This run uses the IHP SG13G2 PDK with a modified .lib file. The gates' delay, capacitance and power values were changed, so the results differ from those of the original IHP SG13G2. The other PDK files (.lef, .gds, wire RC) are unchanged.

### src/rtl/vmm_pkg.sv
// Shared types and helpers for the row-serial vector-matrix MAC.
//   vmm_state_t      : controller states (IDLE, MAC, STORE, DONE)
//   VMM_DATA_WIDTH   : default element width of A and W
//   VMM_ACCUM_WIDTH  : default accumulator / output element width
//   cnt_width()      : counter width for a given count, never below 1 bit
package vmm_pkg;

  typedef enum logic [1:0] {
    IDLE  = 2'd0,
    MAC   = 2'd1,
    STORE = 2'd2,
    DONE  = 2'd3
  } vmm_state_t;

  localparam int VMM_DATA_WIDTH  = 8;
  localparam int VMM_ACCUM_WIDTH = 32;

  // $clog2(1) is 0, which cannot size a counter, so clamp to one bit.
  function automatic int cnt_width(input int count);
    int w;
    w = $clog2(count);
    return (w < 1) ? 1 : w;
  endfunction

endpackage

### src/rtl/vmm_mac_cell.sv
// One signed multiply-accumulate step, purely combinational.
//   a, w     : signed DATA_WIDTH operands
//   acc_in   : signed ACCUM_WIDTH running sum
//   acc_out  : acc_in + sign-extended full-precision a*w, modulo 2^ACCUM_WIDTH
module vmm_mac_cell #(
  parameter int DATA_WIDTH  = 8,
  parameter int ACCUM_WIDTH = 32
) (
  input  logic signed [DATA_WIDTH-1:0]  a,
  input  logic signed [DATA_WIDTH-1:0]  w,
  input  logic signed [ACCUM_WIDTH-1:0] acc_in,
  output logic signed [ACCUM_WIDTH-1:0] acc_out
);

  logic signed [2*DATA_WIDTH-1:0] prod;
  logic signed [ACCUM_WIDTH-1:0]  prod_ext;

  assign prod     = a * w;
  // Size cast of a signed value sign-extends.
  assign prod_ext = ACCUM_WIDTH'(prod);
  // Plain wrap-around add; no saturation by design.
  assign acc_out  = acc_in + prod_ext;

endmodule

### src/rtl/vmm_row_serial_mac.sv
// Row-serial vector-matrix multiply: O = A * W, one MAC per cycle.
// Responder on the op_start / op_busy / op_done handshake.
//   clk              : clock, rising edge
//   rst              : synchronous active-high reset
//   op_start         : start request, honoured only in IDLE
//   input_vector_A   : K_DIM signed elements, captured on the start edge
//   weight_matrix_W  : K_DIM x N_DIM signed elements, captured on the start edge
//   output_vector_O  : N_DIM registered results, held until overwritten
//   op_busy          : high in MAC and STORE
//   op_done          : one-cycle pulse in DONE
module vmm_row_serial_mac
  import vmm_pkg::*;
#(
  parameter int DATA_WIDTH  = VMM_DATA_WIDTH,
  parameter int ACCUM_WIDTH = VMM_ACCUM_WIDTH,
  parameter int K_DIM       = 2,
  parameter int N_DIM       = 2
) (
  input  logic                                              clk,
  input  logic                                              rst,
  input  logic                                              op_start,
  input  logic signed [0:K_DIM-1][DATA_WIDTH-1:0]           input_vector_A,
  input  logic signed [0:K_DIM-1][0:N_DIM-1][DATA_WIDTH-1:0] weight_matrix_W,
  output logic signed [0:N_DIM-1][ACCUM_WIDTH-1:0]          output_vector_O,
  output logic                                              op_busy,
  output logic                                              op_done
);

  localparam int KW = cnt_width(K_DIM);
  localparam int NW = cnt_width(N_DIM);
  localparam logic [KW-1:0] K_LAST = KW'(K_DIM - 1);
  localparam logic [NW-1:0] N_LAST = NW'(N_DIM - 1);

  vmm_state_t state, state_nxt;

  logic [KW-1:0] k;
  logic [NW-1:0] n;

  logic [0:K_DIM-1][DATA_WIDTH-1:0]            a_hold;
  logic [0:K_DIM-1][0:N_DIM-1][DATA_WIDTH-1:0] w_hold;

  logic signed [ACCUM_WIDTH-1:0] acc;
  logic signed [ACCUM_WIDTH-1:0] acc_base;
  logic signed [ACCUM_WIDTH-1:0] acc_sum;
  logic signed [DATA_WIDTH-1:0]  mac_a;
  logic signed [DATA_WIDTH-1:0]  mac_w;

  // State register
  always_ff @(posedge clk) begin
    if (rst) state <= IDLE;
    else     state <= state_nxt;
  end

  // Next-state logic
  always_comb begin
    state_nxt = state;
    case (state)
      IDLE:    if (op_start) state_nxt = MAC;
      MAC:     if (k == K_LAST) state_nxt = STORE;
      STORE:   state_nxt = (n == N_LAST) ? DONE : MAC;
      DONE:    state_nxt = IDLE;
      default: state_nxt = IDLE;
    endcase
  end

  assign op_busy = (state == MAC) || (state == STORE);
  assign op_done = (state == DONE);

  // Operand capture: only the start edge loads, so later input changes
  // cannot disturb a running operation.
  always_ff @(posedge clk) begin
    if (state == IDLE && op_start) begin
      a_hold <= input_vector_A;
      w_hold <= weight_matrix_W;
    end
  end

  // The first MAC of each column starts from zero, so no separate clear
  // cycle is needed between columns.
  assign mac_a    = a_hold[k];
  assign mac_w    = w_hold[k][n];
  assign acc_base = (k == '0) ? '0 : acc;

  vmm_mac_cell #(
    .DATA_WIDTH (DATA_WIDTH),
    .ACCUM_WIDTH(ACCUM_WIDTH)
  ) u_mac (
    .a      (mac_a),
    .w      (mac_w),
    .acc_in (acc_base),
    .acc_out(acc_sum)
  );

  // Counters, accumulator and output registers
  always_ff @(posedge clk) begin
    if (rst) begin
      k               <= '0;
      n               <= '0;
      acc             <= '0;
      output_vector_O <= '0;
    end else begin
      case (state)
        IDLE: begin
          if (op_start) begin
            k <= '0;
            n <= '0;
          end
        end
        MAC: begin
          acc <= acc_sum;
          k   <= (k == K_LAST) ? '0 : k + 1'b1;
        end
        STORE: begin
          output_vector_O[n] <= acc;
          n                  <= (n == N_LAST) ? '0 : n + 1'b1;
        end
        default: ;
      endcase
    end
  end

endmodule
### config.mk
export PLATFORM = ihp-sg13g2
export DESIGN_NAME = vmm_row_serial_mac
export DESIGN_NICKNAME = d
export VERILOG_FILES = /design/src/rtl/vmm_pkg.sv /design/src/rtl/vmm_mac_cell.sv /design/src/rtl/vmm_row_serial_mac.sv
export SDC_FILE = /design/constraint.sdc
export NUM_CORES = 1
export LEC_CHECK = 0
export BUFFER_PORTS_ARGS = -buffer_cell sg13g2_buf_2
export CORE_MARGIN = 35
export CORE_UTILIZATION = 50
export CTS_CLUSTER_SIZE = 6
export DETAILED_ROUTE_END_ITERATION = 16
export LIB_FILES = /design/modified/sg13g2_stdcell_typ_1p20V_25C.lib
export PLACE_DENSITY_LB_ADDON = 0.3
export RECOVER_POWER = 50
export SLEW_MARGIN = 10
export SYNTH_ARGS = -nofsm -noshare
export SYNTH_HDL_FRONTEND = slang
export SYNTH_SLANG_ARGS = --single-unit
### constraint.sdc
create_clock -name clk -period 5.18 [get_ports clk]
set_input_delay 1.036 -clock clk [delete_from_list [all_inputs] [get_ports clk]]
set_output_delay 1.036 -clock clk [all_outputs]
set_load 0.1 [all_outputs]
### ihp-sg13g2_excerpts/config.mk
# Some lines of ihp-sg13g2/config.mk
# A value set with ?= is a default, which the design's own settings replace.
export DONT_USE_CELLS += \
sg13g2_lgcp_1 \
sg13g2_sighold \
sg13g2_slgcp_1 \
sg13g2_dfrbp_2
export IO_PLACER_V ?= Metal2
export IO_PLACER_H ?= Metal3
export MIN_ROUTING_LAYER    ?= Metal2
export MAX_ROUTING_LAYER    ?= Metal5
### ihp-sg13g2_excerpts/tech.lef
# Some lines of ihp-sg13g2/lef/sg13g2_tech.lef
LAYER Metal2
  TYPE ROUTING ;
  DIRECTION VERTICAL ;
  PITCH 0.48 ;
  WIDTH 0.20 ;
END Metal2
LAYER Metal3
  TYPE ROUTING ;
  DIRECTION HORIZONTAL ;
  PITCH 0.42 ;
  WIDTH 0.20 ;
END Metal3
LAYER Metal4
  TYPE ROUTING ;
  DIRECTION VERTICAL ;
  PITCH 0.48 ;
  WIDTH 0.20 ;
END Metal4
LAYER Metal5
  TYPE ROUTING ;
  DIRECTION HORIZONTAL ;
  PITCH 0.42 ;
  WIDTH 0.20 ;
END Metal5
# Some lines of ihp-sg13g2/lef/sg13g2_stdcell.lef
SITE CoreSite
  CLASS CORE ;
  SIZE 0.48 BY 3.78 ;
END CoreSite
### ihp-sg13g2_excerpts/setRC.tcl
# Some lines of ihp-sg13g2/setRC.tcl
# kohm/um and pF/um, for estimates until the routed wires are extracted.
set_layer_rc -layer Metal2 -resistance 2.53519E-03 -capacitance 1.69121E-04
set_layer_rc -layer Metal3 -resistance 1.54329E-03 -capacitance 1.82832E-04
set_layer_rc -layer Metal4 -resistance 6.31424E-04 -capacitance 1.66454E-04
set_layer_rc -layer Metal5 -resistance 6.84051E-04 -capacitance 8.57431E-05
set_wire_rc -signal -resistance 2.07259E-03 -capacitance 1.73072E-04
set_wire_rc -clock -resistance 2.48603E-03 -capacitance 1.44812E-04
### ihp-sg13g2_excerpts/modified/cells.lib
/* Modified .lib (not the original IHP SG13G2 values) */
/* An excerpt, not the whole library; the values are the modified ones that the flow read. It holds,
   for a selection of cell families, the type with the most instances after synthesis (run 1). Some
   cells of the worst setup path after synthesis (run 1) are included. Some of that path's arcs have
   their delay table, with only the index points near the path's slews and loads. Where several
   tables fit an arc's edges, the slowest sets its delay; tables that set no delay on this path are
   left out. The other tables are samples, cut to their first index points. Everything else is left
   out. */
/* /design/modified/sg13g2_stdcell_typ_1p20V_25C.lib (modified) */
library (sg13g2_stdcell_typ_1p20V_25C) {
  delay_model : table_lookup;
  capacitive_load_unit (1,pf);
  leakage_power_unit : "1pW";
  time_unit : "1ns";
  voltage_unit : "1V";
  nom_voltage : 1.2;
  power_lut_template (POWER_7x7ds1) {
    variable_1 : input_transition_time;
    variable_2 : total_output_net_capacitance;
  }
  lu_table_template (TIMING_DELAY_7x7ds1) {
    variable_1 : input_net_transition;
    variable_2 : total_output_net_capacitance;
  }
  power_lut_template (passive_POWER_7x1ds1) {
    variable_1 : input_transition_time;
  }
  cell (sg13g2_a21o_2) {
    area : 14.5152;
    pin (X) {
      direction : "output";
      function : "((A1*A2)+B1)";
      timing () {
        related_pin : "A1";
        timing_sense : positive_unate;
        timing_type : combinational;
        when : "!B1";
        cell_rise (TIMING_DELAY_7x7ds1) {
          index_1 ("0.0186, 0.0966");
          index_2 ("0.001, 0.0468");
          values ( \
            "0.0760082, 0.144093", \
            "0.10913, 0.177733" \
          );
        }
      }
    }
    pin (A1) {
      direction : "input";
      capacitance : 0.00208709;
    }
    pin (A2) {
      direction : "input";
      capacitance : 0.00208251;
    }
    pin (B1) {
      direction : "input";
      capacitance : 0.00197894;
    }
  }
  cell (sg13g2_a21oi_1) {
    area : 9.072;
    cell_leakage_power : 163.702;
    pin (Y) {
      direction : "output";
      function : "!((A1*A2)+B1)";
    }
    pin (A1) {
      direction : "input";
      capacitance : 0.00217002;
    }
    pin (A2) {
      direction : "input";
      capacitance : 0.00219563;
    }
    pin (B1) {
      direction : "input";
      capacitance : 0.00207237;
    }
  }
  cell (sg13g2_and2_1) {
    area : 9.072;
    cell_leakage_power : 101.831;
    pin (X) {
      direction : "output";
      function : "(A*B)";
    }
    pin (A) {
      direction : "input";
      capacitance : 0.00223745;
    }
    pin (B) {
      direction : "input";
      capacitance : 0.00223179;
    }
  }
  cell (sg13g2_and3_1) {
    area : 12.7008;
    pin (X) {
      direction : "output";
      function : "(A*B*C)";
      timing () {
        related_pin : "A";
        timing_sense : positive_unate;
        timing_type : combinational;
        cell_rise (TIMING_DELAY_7x7ds1) {
          index_1 ("0.0186, 0.0966");
          index_2 ("0.001, 0.0234");
          values ( \
            "0.0746173, 0.137372", \
            "0.101011, 0.164189" \
          );
        }
      }
    }
    pin (A) {
      direction : "input";
      capacitance : 0.00223143;
    }
    pin (B) {
      direction : "input";
      capacitance : 0.00221268;
    }
    pin (C) {
      direction : "input";
      capacitance : 0.00221978;
    }
  }
  cell (sg13g2_buf_1) {
    area : 7.2576;
    cell_leakage_power : 130.174;
    pin (X) {
      direction : "output";
      function : "A";
    }
    pin (A) {
      direction : "input";
      capacitance : 0.00165227;
    }
  }
  cell (sg13g2_buf_4) {
    area : 14.5152;
    pin (X) {
      direction : "output";
      function : "A";
      timing () {
        related_pin : "A";
        timing_sense : positive_unate;
        timing_type : combinational;
        cell_fall (TIMING_DELAY_7x7ds1) {
          index_1 ("0.0186, 0.0966");
          index_2 ("0.001, 0.0936");
          values ( \
            "0.0480823, 0.0975174", \
            "0.0768807, 0.127092" \
          );
        }
      }
    }
    pin (A) {
      direction : "input";
      capacitance : 0.00270257;
    }
  }
  cell (sg13g2_dfrbpq_1) {
    area : 48.9888;
    cell_leakage_power : 827.036;
    pin (Q) {
      direction : "output";
      function : "IQ";
      timing () {
        related_pin : "CLK";
        timing_sense : non_unate;
        timing_type : rising_edge;
        cell_rise (TIMING_DELAY_7x7ds1) {
          index_1 ("0.0186, 0.0966, 0.174");
          index_2 ("0.001, 0.0234");
          values ( \
            "0.135991, 0.192754", \
            "0.168678, 0.225941", \
            "0.19101, 0.248168" \
          );
        }
      }
    }
    pin (CLK) {
      direction : "input";
      capacitance : 0.00276968;
      internal_power () {
        rise_power (passive_POWER_7x1ds1) {
          index_1 ("0.0186, 0.0966, 0.174");
          values ( \
            "0.00817463, 0.00788877, 0.00790831" \
          );
        }
      }
    }
    pin (D) {
      direction : "input";
      capacitance : 0.00141962;
    }
    pin (RESET_B) {
      direction : "input";
      capacitance : 0.00508666;
    }
    ff (IQ,IQN) {
      clear : "RESET_B'";
      clocked_on : "CLK";
      next_state : "D";
    }
  }
  cell (sg13g2_inv_1) {
    area : 5.4432;
    cell_leakage_power : 61.1131;
    pin (Y) {
      direction : "output";
      function : "!(A)";
      timing () {
        related_pin : "A";
        timing_sense : negative_unate;
        timing_type : combinational;
        cell_rise (TIMING_DELAY_7x7ds1) {
          index_1 ("0.0186, 0.0966");
          index_2 ("0.001, 0.0234, 0.039");
          values ( \
            "0.01748, 0.0721624, 0.108916", \
            "0.0338584, 0.108272, 0.146491" \
          );
        }
      }
    }
    pin (A) {
      direction : "input";
      capacitance : 0.0028101;
    }
  }
  cell (sg13g2_mux2_1) {
    area : 18.144;
    cell_leakage_power : 320.241;
    pin (X) {
      direction : "output";
      function : "(!S*A0)+(S*A1)";
    }
    pin (A0) {
      direction : "input";
      capacitance : 0.00211322;
    }
    pin (A1) {
      direction : "input";
      capacitance : 0.0021923;
    }
    pin (S) {
      direction : "input";
      capacitance : 0.00383824;
    }
  }
  cell (sg13g2_mux4_1) {
    area : 38.1024;
    pin (X) {
      direction : "output";
      function : "(A0*(!S0*!S1))+(A1*(S0*!S1))+(A2*(!S0*S1))+(A3*(S0*S1))";
      timing () {
        related_pin : "S0";
        timing_sense : negative_unate;
        timing_type : combinational;
        when : "(A2 * !A3 * S1)";
        cell_fall (TIMING_DELAY_7x7ds1) {
          index_1 ("0.0186, 0.0966");
          index_2 ("0.001, 0.0234");
          values ( \
            "0.264976, 0.375059", \
            "0.318822, 0.428714" \
          );
        }
      }
    }
    pin (A0) {
      direction : "input";
      capacitance : 0.00211462;
    }
    pin (A1) {
      direction : "input";
      capacitance : 0.0020974;
    }
    pin (A2) {
      direction : "input";
      capacitance : 0.0021136;
    }
    pin (A3) {
      direction : "input";
      capacitance : 0.00216054;
    }
    pin (S0) {
      direction : "input";
      capacitance : 0.00626907;
    }
    pin (S1) {
      direction : "input";
      capacitance : 0.00381372;
    }
  }
  cell (sg13g2_nand2_1) {
    area : 7.2576;
    cell_leakage_power : 76.3709;
    pin (Y) {
      direction : "output";
      function : "!(A*B)";
      timing () {
        related_pin : "A";
        timing_sense : negative_unate;
        timing_type : combinational;
        cell_rise (TIMING_DELAY_7x7ds1) {
          index_1 ("0.0186, 0.0966, 0.174");
          index_2 ("0.001, 0.0234, 0.039");
          values ( \
            "0.027716, 0.10597, 0.158717", \
            "0.0533208, 0.158006, 0.212635", \
            "0.0660987, 0.199236, 0.260389" \
          );
        }
      }
      internal_power () {
        related_pin : "B";
        rise_power (POWER_7x7ds1) {
          index_1 ("0.0186, 0.0966, 0.174");
          index_2 ("0.001, 0.0234");
          values ( \
            "0.00153452, 0.00165058", \
            "0.00141451, 0.0015435", \
            "0.00150603, 0.00149498" \
          );
        }
      }
    }
    pin (A) {
      direction : "input";
      capacitance : 0.0026262;
    }
    pin (B) {
      direction : "input";
      capacitance : 0.00271009;
    }
  }
  cell (sg13g2_nor2_1) {
    area : 7.2576;
    cell_leakage_power : 65.5096;
    pin (Y) {
      direction : "output";
      function : "!(A+B)";
    }
    pin (A) {
      direction : "input";
      capacitance : 0.00264539;
    }
    pin (B) {
      direction : "input";
      capacitance : 0.00253958;
    }
  }
  cell (sg13g2_nor3_2) {
    area : 16.3296;
    pin (Y) {
      direction : "output";
      function : "!(A+B+C)";
      timing () {
        related_pin : "C";
        timing_sense : negative_unate;
        timing_type : combinational;
        cell_fall (TIMING_DELAY_7x7ds1) {
          index_1 ("0.0186, 0.0966");
          index_2 ("0.001, 0.0468");
          values ( \
            "0.0227924, 0.0780404", \
            "0.0451261, 0.126319" \
          );
        }
      }
    }
    pin (A) {
      direction : "input";
      capacitance : 0.00501093;
    }
    pin (B) {
      direction : "input";
      capacitance : 0.00500407;
    }
    pin (C) {
      direction : "input";
      capacitance : 0.00484751;
    }
  }
  cell (sg13g2_o21ai_1) {
    area : 9.072;
    cell_leakage_power : 145.636;
    pin (Y) {
      direction : "output";
      function : "!((A1+A2)*B1)";
      timing () {
        related_pin : "A1";
        timing_sense : negative_unate;
        timing_type : combinational;
        cell_rise (TIMING_DELAY_7x7ds1) {
          index_1 ("0.0186, 0.0966, 0.174");
          index_2 ("0.001, 0.0234");
          values ( \
            "0.0755309, 0.252699", \
            "0.107744, 0.289316", \
            "0.128689, 0.320654" \
          );
        }
      }
    }
    pin (A1) {
      direction : "input";
      capacitance : 0.00232637;
    }
    pin (A2) {
      direction : "input";
      capacitance : 0.00230501;
    }
    pin (B1) {
      direction : "input";
      capacitance : 0.00221464;
    }
  }
  cell (sg13g2_or2_1) {
    area : 9.072;
    cell_leakage_power : 166.598;
    pin (X) {
      direction : "output";
      function : "(A+B)";
      timing () {
        related_pin : "A";
        timing_sense : positive_unate;
        timing_type : combinational;
        cell_rise (TIMING_DELAY_7x7ds1) {
          index_1 ("0.0186, 0.0966, 0.174");
          index_2 ("0.001, 0.0234, 0.039");
          values ( \
            "0.0417114, 0.0905323, 0.122673", \
            "0.0692125, 0.118421, 0.1506", \
            "0.0869478, 0.136799, 0.168949" \
          );
        }
      }
    }
    pin (A) {
      direction : "input";
      capacitance : 0.00251812;
    }
    pin (B) {
      direction : "input";
      capacitance : 0.00234306;
    }
  }
  cell (sg13g2_tiehi) {
    area : 7.2576;
    cell_leakage_power : 43.5496;
    pin (L_HI) {
      direction : "output";
      function : "1";
    }
  }
  cell (sg13g2_xnor2_1) {
    area : 14.5152;
    cell_leakage_power : 288.255;
    pin (Y) {
      direction : "output";
      function : "!(A^B)";
      timing () {
        related_pin : "B";
        timing_sense : non_unate;
        timing_type : combinational;
        cell_rise (TIMING_DELAY_7x7ds1) {
          index_1 ("0.0186, 0.0966, 0.174");
          index_2 ("0.001, 0.0234");
          values ( \
            "0.0438402, 0.167595", \
            "0.0701584, 0.201087", \
            "0.086664, 0.232962" \
          );
        }
      }
      internal_power () {
        related_pin : "B";
        rise_power (POWER_7x7ds1) {
          index_1 ("0.0186, 0.0966, 0.174");
          index_2 ("0.001, 0.0234");
          values ( \
            "0.00517053, 0.00514904", \
            "0.00495136, 0.00505383", \
            "0.00495498, 0.00506289" \
          );
        }
      }
    }
    pin (A) {
      direction : "input";
      capacitance : 0.00517205;
    }
    pin (B) {
      direction : "input";
      capacitance : 0.00468125;
    }
  }
}
The following results are with the modified .lib, not the original.
---- After elaboration in Yosys (flattened, before gate mapping) ----
Index checks and enable logic that the tools add are counted.
word-level totals
  flip-flop bits (word level) ............. 148
  bits of input ports ..................... 51
  output and inout bits ................... 66
  word-level logic and storage cells ...... 57
operators by class
  add/sub/neg operators ................... 3
  multipliers ............................. 1
  magnitude comparators ................... 3
  eq/ne operators ......................... 5
  muxes and demuxes ....................... 22
  bitwise operators ....................... 2
  reductions and logical operators ........ 9
operators by type and width
  cell                                                         number
  bitwise mux 64 bit                                           1
  two-way mux 32 bit                                           2
  two-way mux 16 bit                                           3
  two-way mux 8 bit                                            6
  adder 32 x 16 -> 32 bit                                      1
  demux 32 bit (select 1 bit)                                  1
  multiplier 8 x 8 -> 16 bit                                   1
  case mux 2 bit (4 select lines)                              1
  two-way mux 2 bit                                            3
  AND reduction 2 bit                                          3
  equality test 2 bit (second input constant)                  2
  >= comparator 2 bit (second input constant)                  2
  != test 2 bit (second input constant)                        2
  inverter 1 -> 2 bit                                          2
  case mux 1 bit (2 select lines)                              2
  nonzero test 2 bit                                           2
  two-way mux 1 bit                                            3
  adder 1 bit (second input constant)                          2
  equality test 2 x 1 -> 1 bit (second input constant)         1
  logical AND 1 bit                                            2
  logical NOT 2 bit                                            1
  less-than comparator 2 x 1 -> 1 bit (second input constant)  1
  logical OR 1 bit                                             1

---- Depth between registers and ports, before layout ----
Gate-level depths: netlist (run 1).
  depth after elaboration ................. 9
  mapped depth ............................ 34
  mapped depth without buffers ............ 21

---- Modules after synthesis ----
Synthesis (run 1) repeated with hierarchy kept, for this count alone.
unflattened totals
  cells, all modules ...................... 2064
  area total of the unflattened synthesis .. 27599.1 µm²
modules (own cells, without submodules)
  module              instances  cells an instance  area an instance (µm²)  sequential area each (µm²)
  vmm_mac_cell        1          1496               15001.8                 0.0
  vmm_row_serial_mac  1          568                12597.4                 7250.3

---- Worst setup path before layout (run 1) ----
OpenSTA, ideal clock, no wires.
  kind .................................... reg-to-reg
  start ................................... reg k
  end ..................................... reg acc[31]
  setup time .............................. 107 ps
  arrival ................................. 3200 ps
  required time ........................... 5073 ps
  slack ................................... 1874 ps
  stages on the path, launching flop included .. 30
  buffers on the path ..................... 8
  clock period less this slack ............ 3306 ps
  cells stage by stage .................... dfrbpq_1 -> buf_16 -> buf_16 -> mux4_1 -> buf_8 -> xnor2_1 -> mux2_1 -> buf_8 -> and2_1 -> mux2_1 -> xnor2_1 -> xnor2_1 -> xor2_1 -> xor2_1 -> buf_8 -> nand3_1 -> mux2_1 -> nand4_1 -> buf_8 -> and3_1 -> a221oi_1 -> buf_4 -> o21ai_1 -> buf_2 -> a21o_2 -> a21oi_2 -> o21ai_1 -> mux2_1 -> a21oi_2 -> nor3_2
between the ends
  cells in the longest elaborated chain, start to end .. 9
  elaborated cells on any way between the ends .. 13
  those cells by class .................... add/sub: 1; mul: 1; mux: 10; bitwise: 1
ends and longest elaborated chain
  element                                                 line                                                RTL
  start, declared                                         vmm_row_serial_mac.sv:36                            logic [KW-1:0] k;
  start signal, assigned                                  vmm_row_serial_mac.sv:111                           k <= (k == K_LAST) ? '0 : k + 1'b1;
  inverter 1 -> 2 bit (not written as such)               vmm_row_serial_mac.sv:80, vmm_row_serial_mac.sv:81
  two-way mux 16 bit (not written as such) (3 in series)  vmm_row_serial_mac.sv:81                            assign mac_w = w_hold[k][n];
  two-way mux 8 bit (not written as such) (3 in series)   vmm_row_serial_mac.sv:81
  multiplier 8 x 8 -> 16 bit                              vmm_mac_cell.sv:18                                  assign prod = a * w;
  adder 32 x 16 -> 32 bit (*)                             vmm_mac_cell.sv:22                                  assign acc_out = acc_in + prod_ext;
  end signal, assigned                                    vmm_row_serial_mac.sv:110                           acc <= acc_sum;
  end, declared                                           vmm_row_serial_mac.sv:42                            logic signed [ACCUM_WIDTH-1:0] acc;
Mark *: on every way between the ends. The rest lies on a longest branch, timed or not. The select of a mux whose other input is x is not followed.
A chain may end at the register's enable or synchronous reset.

---- Final worst setup path (run 1) ----
Ends and elaborated chain as after synthesis.

---- Cells and area after synthesis (run 1), for the excerpt's cell types ----
cells by type
  library cell      number  area of all instances (µm²)
  nand2_1           335     2431.3
  a21oi_1           186     1687.4
  buf_1             184     1335.4
  xnor2_1           179     2598.2
  o21ai_1           171     1551.3
  dfrbpq_1          148     7250.3
  nor2_1            142     1030.6
  mux2_1            78      1415.2
  inv_1             52      283.0
  and2_1            51      462.7
  or2_1             28      254.0
  buf_4             19      275.8
  and3_1            17      215.9
  mux4_1            12      457.2
  nor3_2            4       65.3
  a21o_2            1       14.5
  tiehi             1       7.3
  other types (21)  474     5588.4
  total             2082    26923.9

---- Worst setup path after synthesis (run 1), arc by arc ----
OpenSTA, ideal clock, no wires.
start of the path
  kind .................................... reg-to-reg
  launch clock arrival .................... 0.0000 ns
arcs
  library cell    timing arc  transitions  input slew (ns)  fanout  output load (pF)  cell delay (ns)  output arrival (ns)
  dfrbpq_1        CLK->Q      rise->rise   0.0000           1       0.0127            0.1577           0.1577
  buf_16          A->X        rise->rise   0.0538           3       0.0276            0.0603           0.2180
  buf_16          A->X        rise->rise   0.0173           10      0.0628            0.0520           0.2700
  mux4_1          S0->X       rise->fall   0.0226           1       0.0062            0.2931           0.5631
  buf_8           A->X        fall->fall   0.0655           5       0.0243            0.0721           0.6352
  xnor2_1         B->Y        fall->rise   0.0202           3       0.0134            0.1128           0.7480
  mux2_1          S->X        rise->fall   0.1299           1       0.0062            0.2670           1.0150
  buf_8           A->X        fall->fall   0.0617           9       0.0262            0.0712           1.0862
  and2_1          A->X        fall->fall   0.0206           1       0.0021            0.0498           1.1360
  mux2_1          A0->X       fall->fall   0.0155           1       0.0047            0.1470           1.2830
  xnor2_1         B->Y        fall->fall   0.0541           1       0.0047            0.0945           1.3775
  xnor2_1         B->Y        fall->rise   0.0506           3       0.0095            0.1026           1.4801
  [6 not listed]  --          --           --               --      --                --               --
  buf_8           A->X        rise->rise   0.0675           4       0.0092            0.0638           2.2046
  and3_1          A->X        rise->rise   0.0159           1       0.0022            0.0771           2.2816
  a221oi_1        A2->Y       rise->fall   0.0246           1       0.0026            0.0571           2.3387
  buf_4           A->X        fall->fall   0.0609           3       0.0101            0.0686           2.4073
  o21ai_1         A1->Y       fall->rise   0.0188           1       0.0019            0.0831           2.4904
  buf_2           A->X        rise->rise   0.0746           4       0.0084            0.0727           2.5631
  a21o_2          A1->X       rise->rise   0.0244           2       0.0061            0.0860           2.6492
  a21oi_2         A1->Y       rise->fall   0.0275           3       0.0071            0.0462           2.6954
  o21ai_1         A1->Y       fall->rise   0.0394           2       0.0086            0.1444           2.8398
  mux2_1          S->X        rise->fall   0.1388           1       0.0043            0.2630           3.1028
  a21oi_2         A2->Y       fall->rise   0.0539           1       0.0050            0.0664           3.1692
  nor3_2          C->Y        rise->fall   0.0441           1       0.0014            0.0307           3.1999
end of the path
  arrival ................................. 3.1999 ns
  required time ........................... 5.0734 ns
  slack ................................... 1.8736 ns

The following results are with the modified .lib, not the original.
==> flow_summary_export.csv, run 1 <==
group,metric,value,unit
final_layout,fillers,3115,
route,drt-metal2-wl,29000,um
synth,synth_compound_area_frac,0.177,
run_status,violations,"max-fanout violations",
timing,worstMarginPinSlew,0.771,ns
final_layout,register_area,7250,sq um
route,routedWlPerCell,26.0,um
synth,yosysWarnings,1,
clock_tree,ctsHoldBuffers,0,
worst_hold_path,min_path_cells,2,
placement,port-buffer-count,116,
timing,period_share,0.889,
route,postRouteAntennaNets,0,
synth,synth_comb_area_leader,"simple AND/OR/NAND/NOR gates",
clock_tree,clkTransAtPathRegs,0.03,ns
placement,dp_cells,2220,
clock_tree,postCtsSetupRepairBufs,0,
synth,synth_mux_area_frac,0.0695,
pwr,total_power,6.70,mW
route,route.metal4.wl,2790,um
pwr,pwr-share-seq,0.206,
final_layout,instances_no_fill,2281,
route,drt_wl_total,59400,um
final_layout,area.growth.synth_to_final,7.42,%
critical_path,worstReg2RegStart,"k",
timing,setup_slack,0.576,ns
synth,synth-xor-area-share,0.126,
clock_tree,clock_latency,0.25,ns
synth,syn-cell-area,26900,sq um
floorplanning,coreArea,52600,sq um
floorplanning,well_tap_count,0,
synth,synth-seq-cells,148,
pwr,switchingPower,3.31,mW
timing,fin_crit,4.60,ns
route,first_pass_iters,5,
clock_tree,clockBufferDepth,3,
clock_tree,cts_sinks,148,
synth,ys.flop_type,"dfrbpq_1",
grt,grt_pass1_vias,13600,
synth,synth.most_common_cell,"nand2_1",
final_layout,fin_util,0.550,
grt,grt.overflow.total,0,
critical_path,reg2reg_depth,22,
final_layout,nets,2322,
floorplanning,ios,117,
timing,finalSetupViolations,0,
pwr,ir_worst_vdd,22.4,mV
run_status,status,"finished, violations left",
pwr,clockPowerShare,0.135,
route,drt_iter0_drc,783,
clock_tree,htreeDepth,5,
synth,synth_commonest_cells,"nand2_1 (335), a21oi_1 (186), buf_1 (184)",
grt,antenna_found_initial,0,
clock_tree,cts_made_buffers,49,
final_layout,multi_input_area,16700,sq um
route,viasPerCell,6.24,
timing,hold_violations,0,
timing,skew,0.0112,ns
critical_path,cp-end-kind,"register",
floorplanning,row_count,60,
timing,rsz0062_at_grt,"false",
worst_hold_path,hold_class,"reg2reg",
pwr,cellLeakagePower,1390,nW
pwr,p_int,3.39,mW
placement,place.gp.congestion,0.550,
clock_tree,cts_tree,"built",
route,metal3_length,27500,um
synth,yosysTopAreaCell,"dfrbpq_1",
floorplanning,start_util,0.512,
pwr,p_comb_frac,0.658,
timing,holdWs,0.258,ns
critical_path,path_class,"reg2reg",
final_layout,antenna_cells,0,
run,drv_cap,0,
synth,ys_seq_area_frac,0.269,
placement,post-place-ws,0.684,ns
placement,place_area,27500,sq um
timing,drv_fanout,1,
route,vias,14200,
grt,grt_pass1_wl,91400,um
timing,tns,0,ns
critical_path,arrival,4.74,ns
synth,synth_cells,2082,
pwr,powerDensity,232,nW/um^2
floorplanning,die_w,302,um
final_layout,fin_area,28900,sq um
synth,synthTopCellsByArea,"dfrbpq_1 (27%), xnor2_1 (9.7%), nand2_1 (9.0%)",
synth,netlist.area_leader.share,0.269,
critical_path,crit_start,"k",
critical_path,path_max_fanout,8,
grt,grt_max_degree,17,
worst_hold_path,min_from,"output_vector_O[63]",
critical_path,required,5.32,ns
clock_tree,cts_resized,0,
final_layout,drive_gt1_frac,0.0504,
grt,grt_usage,0.0835,
timing,max_freq,217,MHz
route,drc,0,
placement,post-dp-hpwl,47900,um
route,top_layer_used,"Metal5",
floorplanning,die_y,302,um
pwr,swShare,0.494,
timing,slew_violations,0,
critical_path,startpoint_type,"register",
synth,avgSynthCellArea,12.9,sq um
timing,slew_headroom,0.692,
clock_tree,cts_root_buffer,"buf_8",
synth,synth_cell_type_count,38,
floorplanning,die_area,91200,sq um
synth,yosys.area_share.simple,0.247,
==> cell usage in the layout (no fill, tap or decap), drive strengths merged <==
cell and n:
a221oi 35, nand4 20, nor3 42, nor2b 29
mux4 12, a22oi 48, xnor2 179, o21ai 171
nor2 146, inv 64, and2 51, a21o 36
and4 8, nand2b 41, nand3b 13, buf 322
nand3 49, or2 28, or4 1, nor4 6
or3 9, tiehi 148, dfrbpq 148, and3 17
nand2 337, xor2 54, a21oi 189, mux2 78
==> final timing paths <==
check / to / slack [ns]
min reg2reg: output_vector_O[63] / 0.26
max: acc[31] / 0.58
min: output_vector_O[63] / 0.26
max reg2reg: acc[31] / 0.58
==> worst max-delay path, stage by stage, from the launching register on <==
cell      delay, ns
dfrbpq_1       0.22
buf_1          0.18
mux4_1         0.50
buf_1          0.20
nand2_1        0.18
o21ai_1        0.34
nor2_1         0.10
a21o_1         0.10
a221oi_1       0.27
xor2_1         0.21
xor2_1         0.19
nand2_1        0.25
mux2_1         0.27
nand4_1        0.21
and3_1         0.11
a221oi_1       0.26
o21ai_1        0.21
a21o_2         0.16
a21oi_2        0.07
o21ai_1        0.12
mux2_1         0.22
a21oi_2        0.06
nor3_2         0.07
==> registers in the layout (all words and copies together) (netlist names) <==
register and cells:
k 1, a_hold 16, output_vector_O 64, n 1, state 2, w_hold 32
acc 32
==> cell type report <==
type                       instances  share of cell area
clock inverter                    12             0.00226
timing repair buffer             273              0.0717
clock buffer                      49              0.0520
inverter                          52             0.00979
multi-input combinational       1599               0.576
tie                              148              0.0371
sequential                       148               0.251
==> power by group through the flow <==
| stage | clock [mW] | sequential (mW) | combinational [mW] |
|---|---|---|---|
| 2_1_floorplan | 0 | 1.31 | 3.62 |
| 3_3_place_gp | 0 | 1.39 | 4.16 |
| 3_5_place_dp | 0 | 1.40 | 4.30 |
| 4_1_cts | 0.917 | 1.39 | 4.33 |
| 5_1_grt | 0.972 | 1.40 | 4.92 |
| 6_report | 0.907 | 1.38 | 4.41 |
==> logic make-up (layout without fill, tap and decap cells) <==
| group | count (synthesis) | after routing |
|---|---|---|
| flops | 148 | 148 |
| xor+xnor | 233 | 233 |
| buf+inv | 334 | 386 |
| compound gates | 479 | 479 |
| other cells | 1 | 148 |
| simple gates | 797 | 797 |
| mux | 90 | 90 |
==> layer usage <==
| layer | track usage | up-vias |
|---|---|---|
| Metal5 | 0 | - |
| Metal4 | 0.00103 | 6 |
| Metal3 | 0.139 | 484 |
| Metal2 | 0.200 | 6470 |
| Metal1 | - | 7268 |
Power figures use the tool's default switching activity.
==> inputs of run 2 (changes only) <==
- REMOVE_ABC_BUFFERS: unset -> 1
The following results are with the modified .lib, not the original.
==> run 2 against run 1 <==
The flow still finishes with violations (max-fanout violations). Die area did not move. Clock-buffer cell count is the same. Via count is 0.26% higher. Fmax up 4.3%. Worst hold slack worse by 0.0026 ns. Clock skew about the same. Sequential cell count unchanged. Critical path depth fell by 1. Setup slack improved by 0.19 ns. Sequential share of layout area fell by 0.060 points. Global-route usage hardly changed.
==> flow_summary_export.csv, run 2 (same netlist as run 1, synthesis figures left out) <==
group,metric,value,unit
clock_tree,cts_sinks,148,
route,metal3_length,26800,um
final_layout,multi_input_area,16700,sq um
worst_hold_path,hold_class,"reg2reg",
route,routedWlPerCell,25.7,um
clock_tree,ctsHoldBuffers,0,
grt,grt_max_degree,17,
route,first_pass_iters,5,
pwr,cellLeakagePower,1390,nW
floorplanning,die_area,91200,sq um
floorplanning,start_util,0.512,
critical_path,startpoint_type,"register",
placement,place.gp.congestion,0.538,
timing,skew,0.0108,ns
final_layout,antenna_cells,0,
route,drt_wl_total,58800,um
pwr,total_power,6.72,mW
route,drt-metal2-wl,28700,um
critical_path,regToRegEndpoint,"acc[31]",
critical_path,crit_path_end,"acc[31]",
final_layout,final_common_cell,"nand2_1",
final_layout,instances_no_fill,2286,
clock_tree,cts_resized,0,
grt,grt.overflow.total,0,
route,route.metal4.wl,3200,um
route,drt_iter0_drc,821,
final_layout,largest_reg_flops,64,
timing,worstMarginPinSlew,0.846,ns
final_layout,area.growth.synth_to_final,7.68,%
critical_path,r2r_slack,0.76,ns
timing,finalSetupViolations,0,
critical_path,required,5.32,ns
clock_tree,clockBufferDepth,3,
clock_tree,clkTransAtPathRegs,0.02,ns
critical_path,cp-end-kind,"register",
floorplanning,ios,117,
final_layout,largest_registers,"output_vector_O x64, acc x32, w_hold x32",
final_layout,drive_gt1_frac,0.0582,
floorplanning,coreArea,52600,sq um
grt,grt_usage,0.0837,
floorplanning,well_tap_count,0,
critical_path,path_max_fanout,8,
grt,grt_pass1_wl,91800,um
final_layout,register_area,7250,sq um
critical_path,worstReg2RegStart,"k",
route,vias,14300,
run_status,status,"finished, violations left",
pwr,ir_worst_vdd,7.48,mV
placement,dp_cells,2225,
timing,slew_violations,0,
clock_tree,postCtsSetupRepairBufs,0,
grt,grt_pass1_vias,13900,
route,drc,0,
run,drv_cap,0,
route,postRouteAntennaNets,0,
final_layout,regMostFlops,"output_vector_O",
final_layout,fillers,3064,
timing,rsz0062_at_grt,"false",
final_layout,mostFrequentLayoutCells,"nand2_1 (335), buf_1 (209), a21oi_1 (186)",
timing,slew_headroom,0.662,
timing,max_freq,226,MHz
critical_path,reg2reg_depth,21,
clock_tree,clock_latency,0.25,ns
floorplanning,die_y,302,um
floorplanning,die_w,302,um
pwr,powerDensity,232,nW/um^2
grt,antenna_found_initial,0,
timing,period_share,0.853,
critical_path,arrival,4.56,ns
timing,hold_violations,0,
placement,port-buffer-count,116,
timing,fin_crit,4.42,ns
critical_path,crit_start,"k",
floorplanning,row_count,60,
clock_tree,cts_root_buffer,"buf_8",
final_layout,nets,2327,
route,viasPerCell,6.24,
critical_path,path_class,"reg2reg",
clock_tree,cts_tree,"built",
clock_tree,cts_made_buffers,49,
placement,post-dp-hpwl,47300,um
run_status,violations,"max-fanout violations",
timing,drv_fanout,1,
clock_tree,htreeDepth,5,
==> run 2: changes by cell type in the layout (fill, tap and decap cells not counted), sizes merged <==
cell  change
buf       +5
==> run 2: layout make-up <==
type	instances	share of cell area
multi-input cells	1599	0.575
flip-flops and latches	148	0.250
repair buffers	278	0.0739
clock buffers	49	0.0519
tie cells	148	0.0370
inverters	52	0.00976
clock inverters	12	0.00225
==> run 2: how the worst min path moves through the flow <==
stage / to / start / slack [ns] / cells after the start
5_1_grt: output_vector_O[36] / output_vector_O[36] / 0.27 / 2
2_1_floorplan: output_vector_O[0] / acc[0] / 0.25 / 2
3_3_place_gp: output_vector_O[56] / output_vector_O[56] / 0.25 / 2
3_5_place_dp: output_vector_O[1] / output_vector_O[1] / 0.25 / 2
4_1_cts: output_vector_O[24] / output_vector_O[24] / 0.26 / 2
6_report: output_vector_O[29] / output_vector_O[29] / 0.26 / 2
==> run 2: routing by layer <==
| layer | GRT usage | vias up | share of wire |
|---|---|---|---|
| Metal1 | - | 7276 | - |
| Metal2 | 0.202 | 6481 | 0.49 |
| Metal3 | 0.137 | 504 | 0.46 |
| Metal4 | 0.00192 | 4 | 0.054 |
| Metal5 | 0 | - | 0.00020 |
==> run 2: through the flow <==
| step | util | TNS, ns | setup slack, ns | area (sq um) | hold WS [ns] |
|---|---|---|---|---|---|
| detailed placement | 0.523 | 0 | 0.894 | 27500 | 0.253 |
| floorplan | - | -1.64 | -0.330 | 25300 | 0.252 |
| global placement | 0.523 | 0 | 1.02 | 27500 | 0.251 |
| finish | 0.551 | 0 | 0.764 | 29000 | 0.255 |
| CTS | 0.553 | 0 | 0.831 | 29100 | 0.258 |
| global route | 0.551 | 0 | 0.417 | 29000 | 0.273 |
==> run 2: critical path: stages, from the launching register on <==
cell	delay (ns)
dfrbpq_1	0.26
buf_1	0.22
mux4_1	0.53
nand2_1	0.24
nor2_1	0.07
nor4_1	0.22
xor2_1	0.22
a221oi_1	0.10
nor3_1	0.36
xor2_1	0.25
buf_1	0.14
mux2_1	0.19
nand3b_1	0.15
a221oi_1	0.17
a221oi_1	0.13
o21ai_1	0.27
a21o_2	0.18
a21oi_2	0.07
o21ai_1	0.16
mux2_1	0.27
a21oi_2	0.07
nor3_2	0.04
==> run 2: where the power goes <==
| part | internal, mW | switching, mW |
|---|---|---|
| Sequential | 1.28 | 0.0991 |
| Combinational | 1.61 | 2.82 |
| Clock | 0.499 | 0.404 |
==> inputs of run 3 (changes only) <==
- PLACE_DENSITY: unset -> 0.68
- PLACE_DENSITY_LB_ADDON: 0.3 -> unset
The following results are with the modified .lib, not the original.
==> run 3 against run 2 <==
The run still ends with max-fanout violations unresolved. Critical path type unchanged. Die area did not move. Clock-buffer cell count did not move. Largest power group unchanged. Core utilization fell by 0.093 points. Non-clock buffer count fell by 4. Register-to-register slack got worse by 0.10 ns. Final cell count fell by 0.17%. Largest cell class unchanged.
==> flow_summary_export.csv, run 3 (same netlist as run 1, synthesis figures left out) <==
group,metric,value,unit
route,first_pass_iters,5,
placement,post-dp-hpwl,47100,um
critical_path,required,5.32,ns
clock_tree,cts_root_buffer,"buf_8",
floorplanning,coreArea,52600,sq um
final_layout,multi_input_area,16700,sq um
critical_path,path_cells,"buf_1 -> buf_1 -> mux4_1 -> buf_1 -> nand2_1 -> o21ai_1 -> nor2_1 -> a21o_1 -> a221oi_1 -> xor2_1 -> xor2_1 -> nand2_1 -> mux2_1 -> nand4_1 -> and3_1 -> a221oi_1 -> o21ai_1 -> a21o_2 -> a21oi_2 -> o21ai_1 -> mux2_1 -> a21oi_2 -> nor3_2",
clock_tree,cts_resized,0,
floorplanning,die_w,302,um
run,drv_cap,0,
timing,worstMarginPinSlew,0.517,ns
route,vias,14200,
clock_tree,ctsHoldBuffers,0,
grt,grt_pass1_vias,13800,
final_layout,area.growth.synth_to_final,7.49,%
clock_tree,postCtsSetupRepairBufs,0,
final_layout,fin_area,28900,sq um
timing,rsz0062_at_grt,"false",
final_layout,mostFrequentLayoutCells,"nand2_1 (335), buf_1 (216), a21oi_1 (186)",
route,postRouteAntennaNets,0,
timing,drv_fanout,1,
timing,fin_crit,4.52,ns
final_layout,largest_registers,"output_vector_O x64, acc x32, w_hold x32",
route,routedWlPerCell,25.6,um
floorplanning,well_tap_count,0,
final_layout,nets,2323,
timing,tns,0,ns
placement,place_area,27500,sq um
placement,port-buffer-count,116,
critical_path,path_buf_inv,3,
timing,finalSetupViolations,0,
clock_tree,htreeDepth,5,
timing,setup_slack,0.662,ns
route,drc,0,
timing,skew,0.00665,ns
route,viasPerCell,6.24,
final_layout,fillers,3097,
clock_tree,cts_tree,"built",
clock_tree,clockBufferDepth,3,
final_layout,antenna_cells,0,
critical_path,arrival,4.66,ns
critical_path,critPathTopFamily,"compound AO/OA/AOI/OAI gates",
route,drt_wl_total,58500,um
pwr,ir_worst_vdd,8.46,mV
timing,holdWs,0.258,ns
final_layout,regMostFlops,"output_vector_O",
floorplanning,start_util,0.512,
critical_path,slowest_stage,"mux4_1",
pwr,cellLeakagePower,1390,nW
grt,antenna_found_initial,0,
critical_path,max_stage_delay,0.36,ns
pwr,powerDensity,229,nW/um^2
run_status,violations,"max-fanout violations",
worst_hold_path,hold_class,"reg2reg",
final_layout,final_common_cell,"nand2_1",
final_layout,register_area,7250,sq um
floorplanning,ios,117,
run_status,status,"finished, violations left",
timing,period_share,0.872,
placement,post-place-ws,0.741,ns
clock_tree,cts_made_buffers,49,
final_layout,drive_gt1_frac,0.0535,
grt,grt.overflow.total,0,
timing,slew_headroom,0.794,
floorplanning,die_y,302,um
floorplanning,die_area,91200,sq um
final_layout,largest_reg_flops,64,
timing,slew_violations,0,
critical_path,path_max_fanout,8,
critical_path,path_class,"reg2reg",
route,drt_iter0_drc,814,
floorplanning,row_count,60,
timing,hold_violations,0,
clock_tree,clock_latency,0.25,ns
critical_path,startpoint_type,"register",
grt,grt_max_degree,17,
critical_path,cp-end-kind,"register",
placement,place.gp.congestion,0.545,
timing,max_freq,221,MHz
grt,grt_usage,0.0824,
clock_tree,clkTransAtPathRegs,0.02,ns
grt,grt_pass1_wl,90300,um
clock_tree,cts_sinks,148,
[run 3: cell types whose count changed in the layout (fill, tap and decap cells not counted), sizes merged]
cell | previous run | this run
buf | 327 | 323
[run 3: worst paths after layout]
kind / cells after the start / startpoint / slack (ns) / to
min reg2reg: 2 / output_vector_O[58] / 0.26 / output_vector_O[58]
max reg2reg: 23 / n / 0.66 / acc[31]
min: 2 / output_vector_O[58] / 0.26 / output_vector_O[58]
max: 23 / n / 0.66 / acc[31]
[run 3: worst min-delay path, cell delays in order, from the launching register on]
cell and delay [ns]:
dfrbpq_1 0.15, nand2_1 0.04, a21oi_1 0.05
[run 3: through the flow]
step,total power [mW],util,cells
floorplan,4.68,-,1947
global placement,5.55,0.523,2221
detailed placement,5.65,0.523,2221
CTS,6.58,0.552,2282
global route,7.25,0.550,2282
finish,6.63,0.550,2282
[run 3: area by class of cell]
class | count | area share
clock buffer | 49 | 0.0520
tie | 148 | 0.0371
multi-input combinational | 1599 | 0.576
inverter | 52 | 0.00978
timing repair buffer | 274 | 0.0723
sequential | 148 | 0.251
clock inverter | 12 | 0.00226
[run 3: per-layer routing]
metal	wire (um)	GRT usage	vias up	share of wire
Metal4	2980	0.00159	4	0.051
Metal2	28400	0.196	6502	0.49
Metal5	38	0	-	0.00065
Metal1	-	-	7273	-
Metal3	27000	0.138	465	0.46
[run 3: report_power, final]
group	switching [mW]	internal, mW
combinational	2.74	1.61
clock	0.398	0.499
sequential	0.0993	1.28
total	3.24	3.39
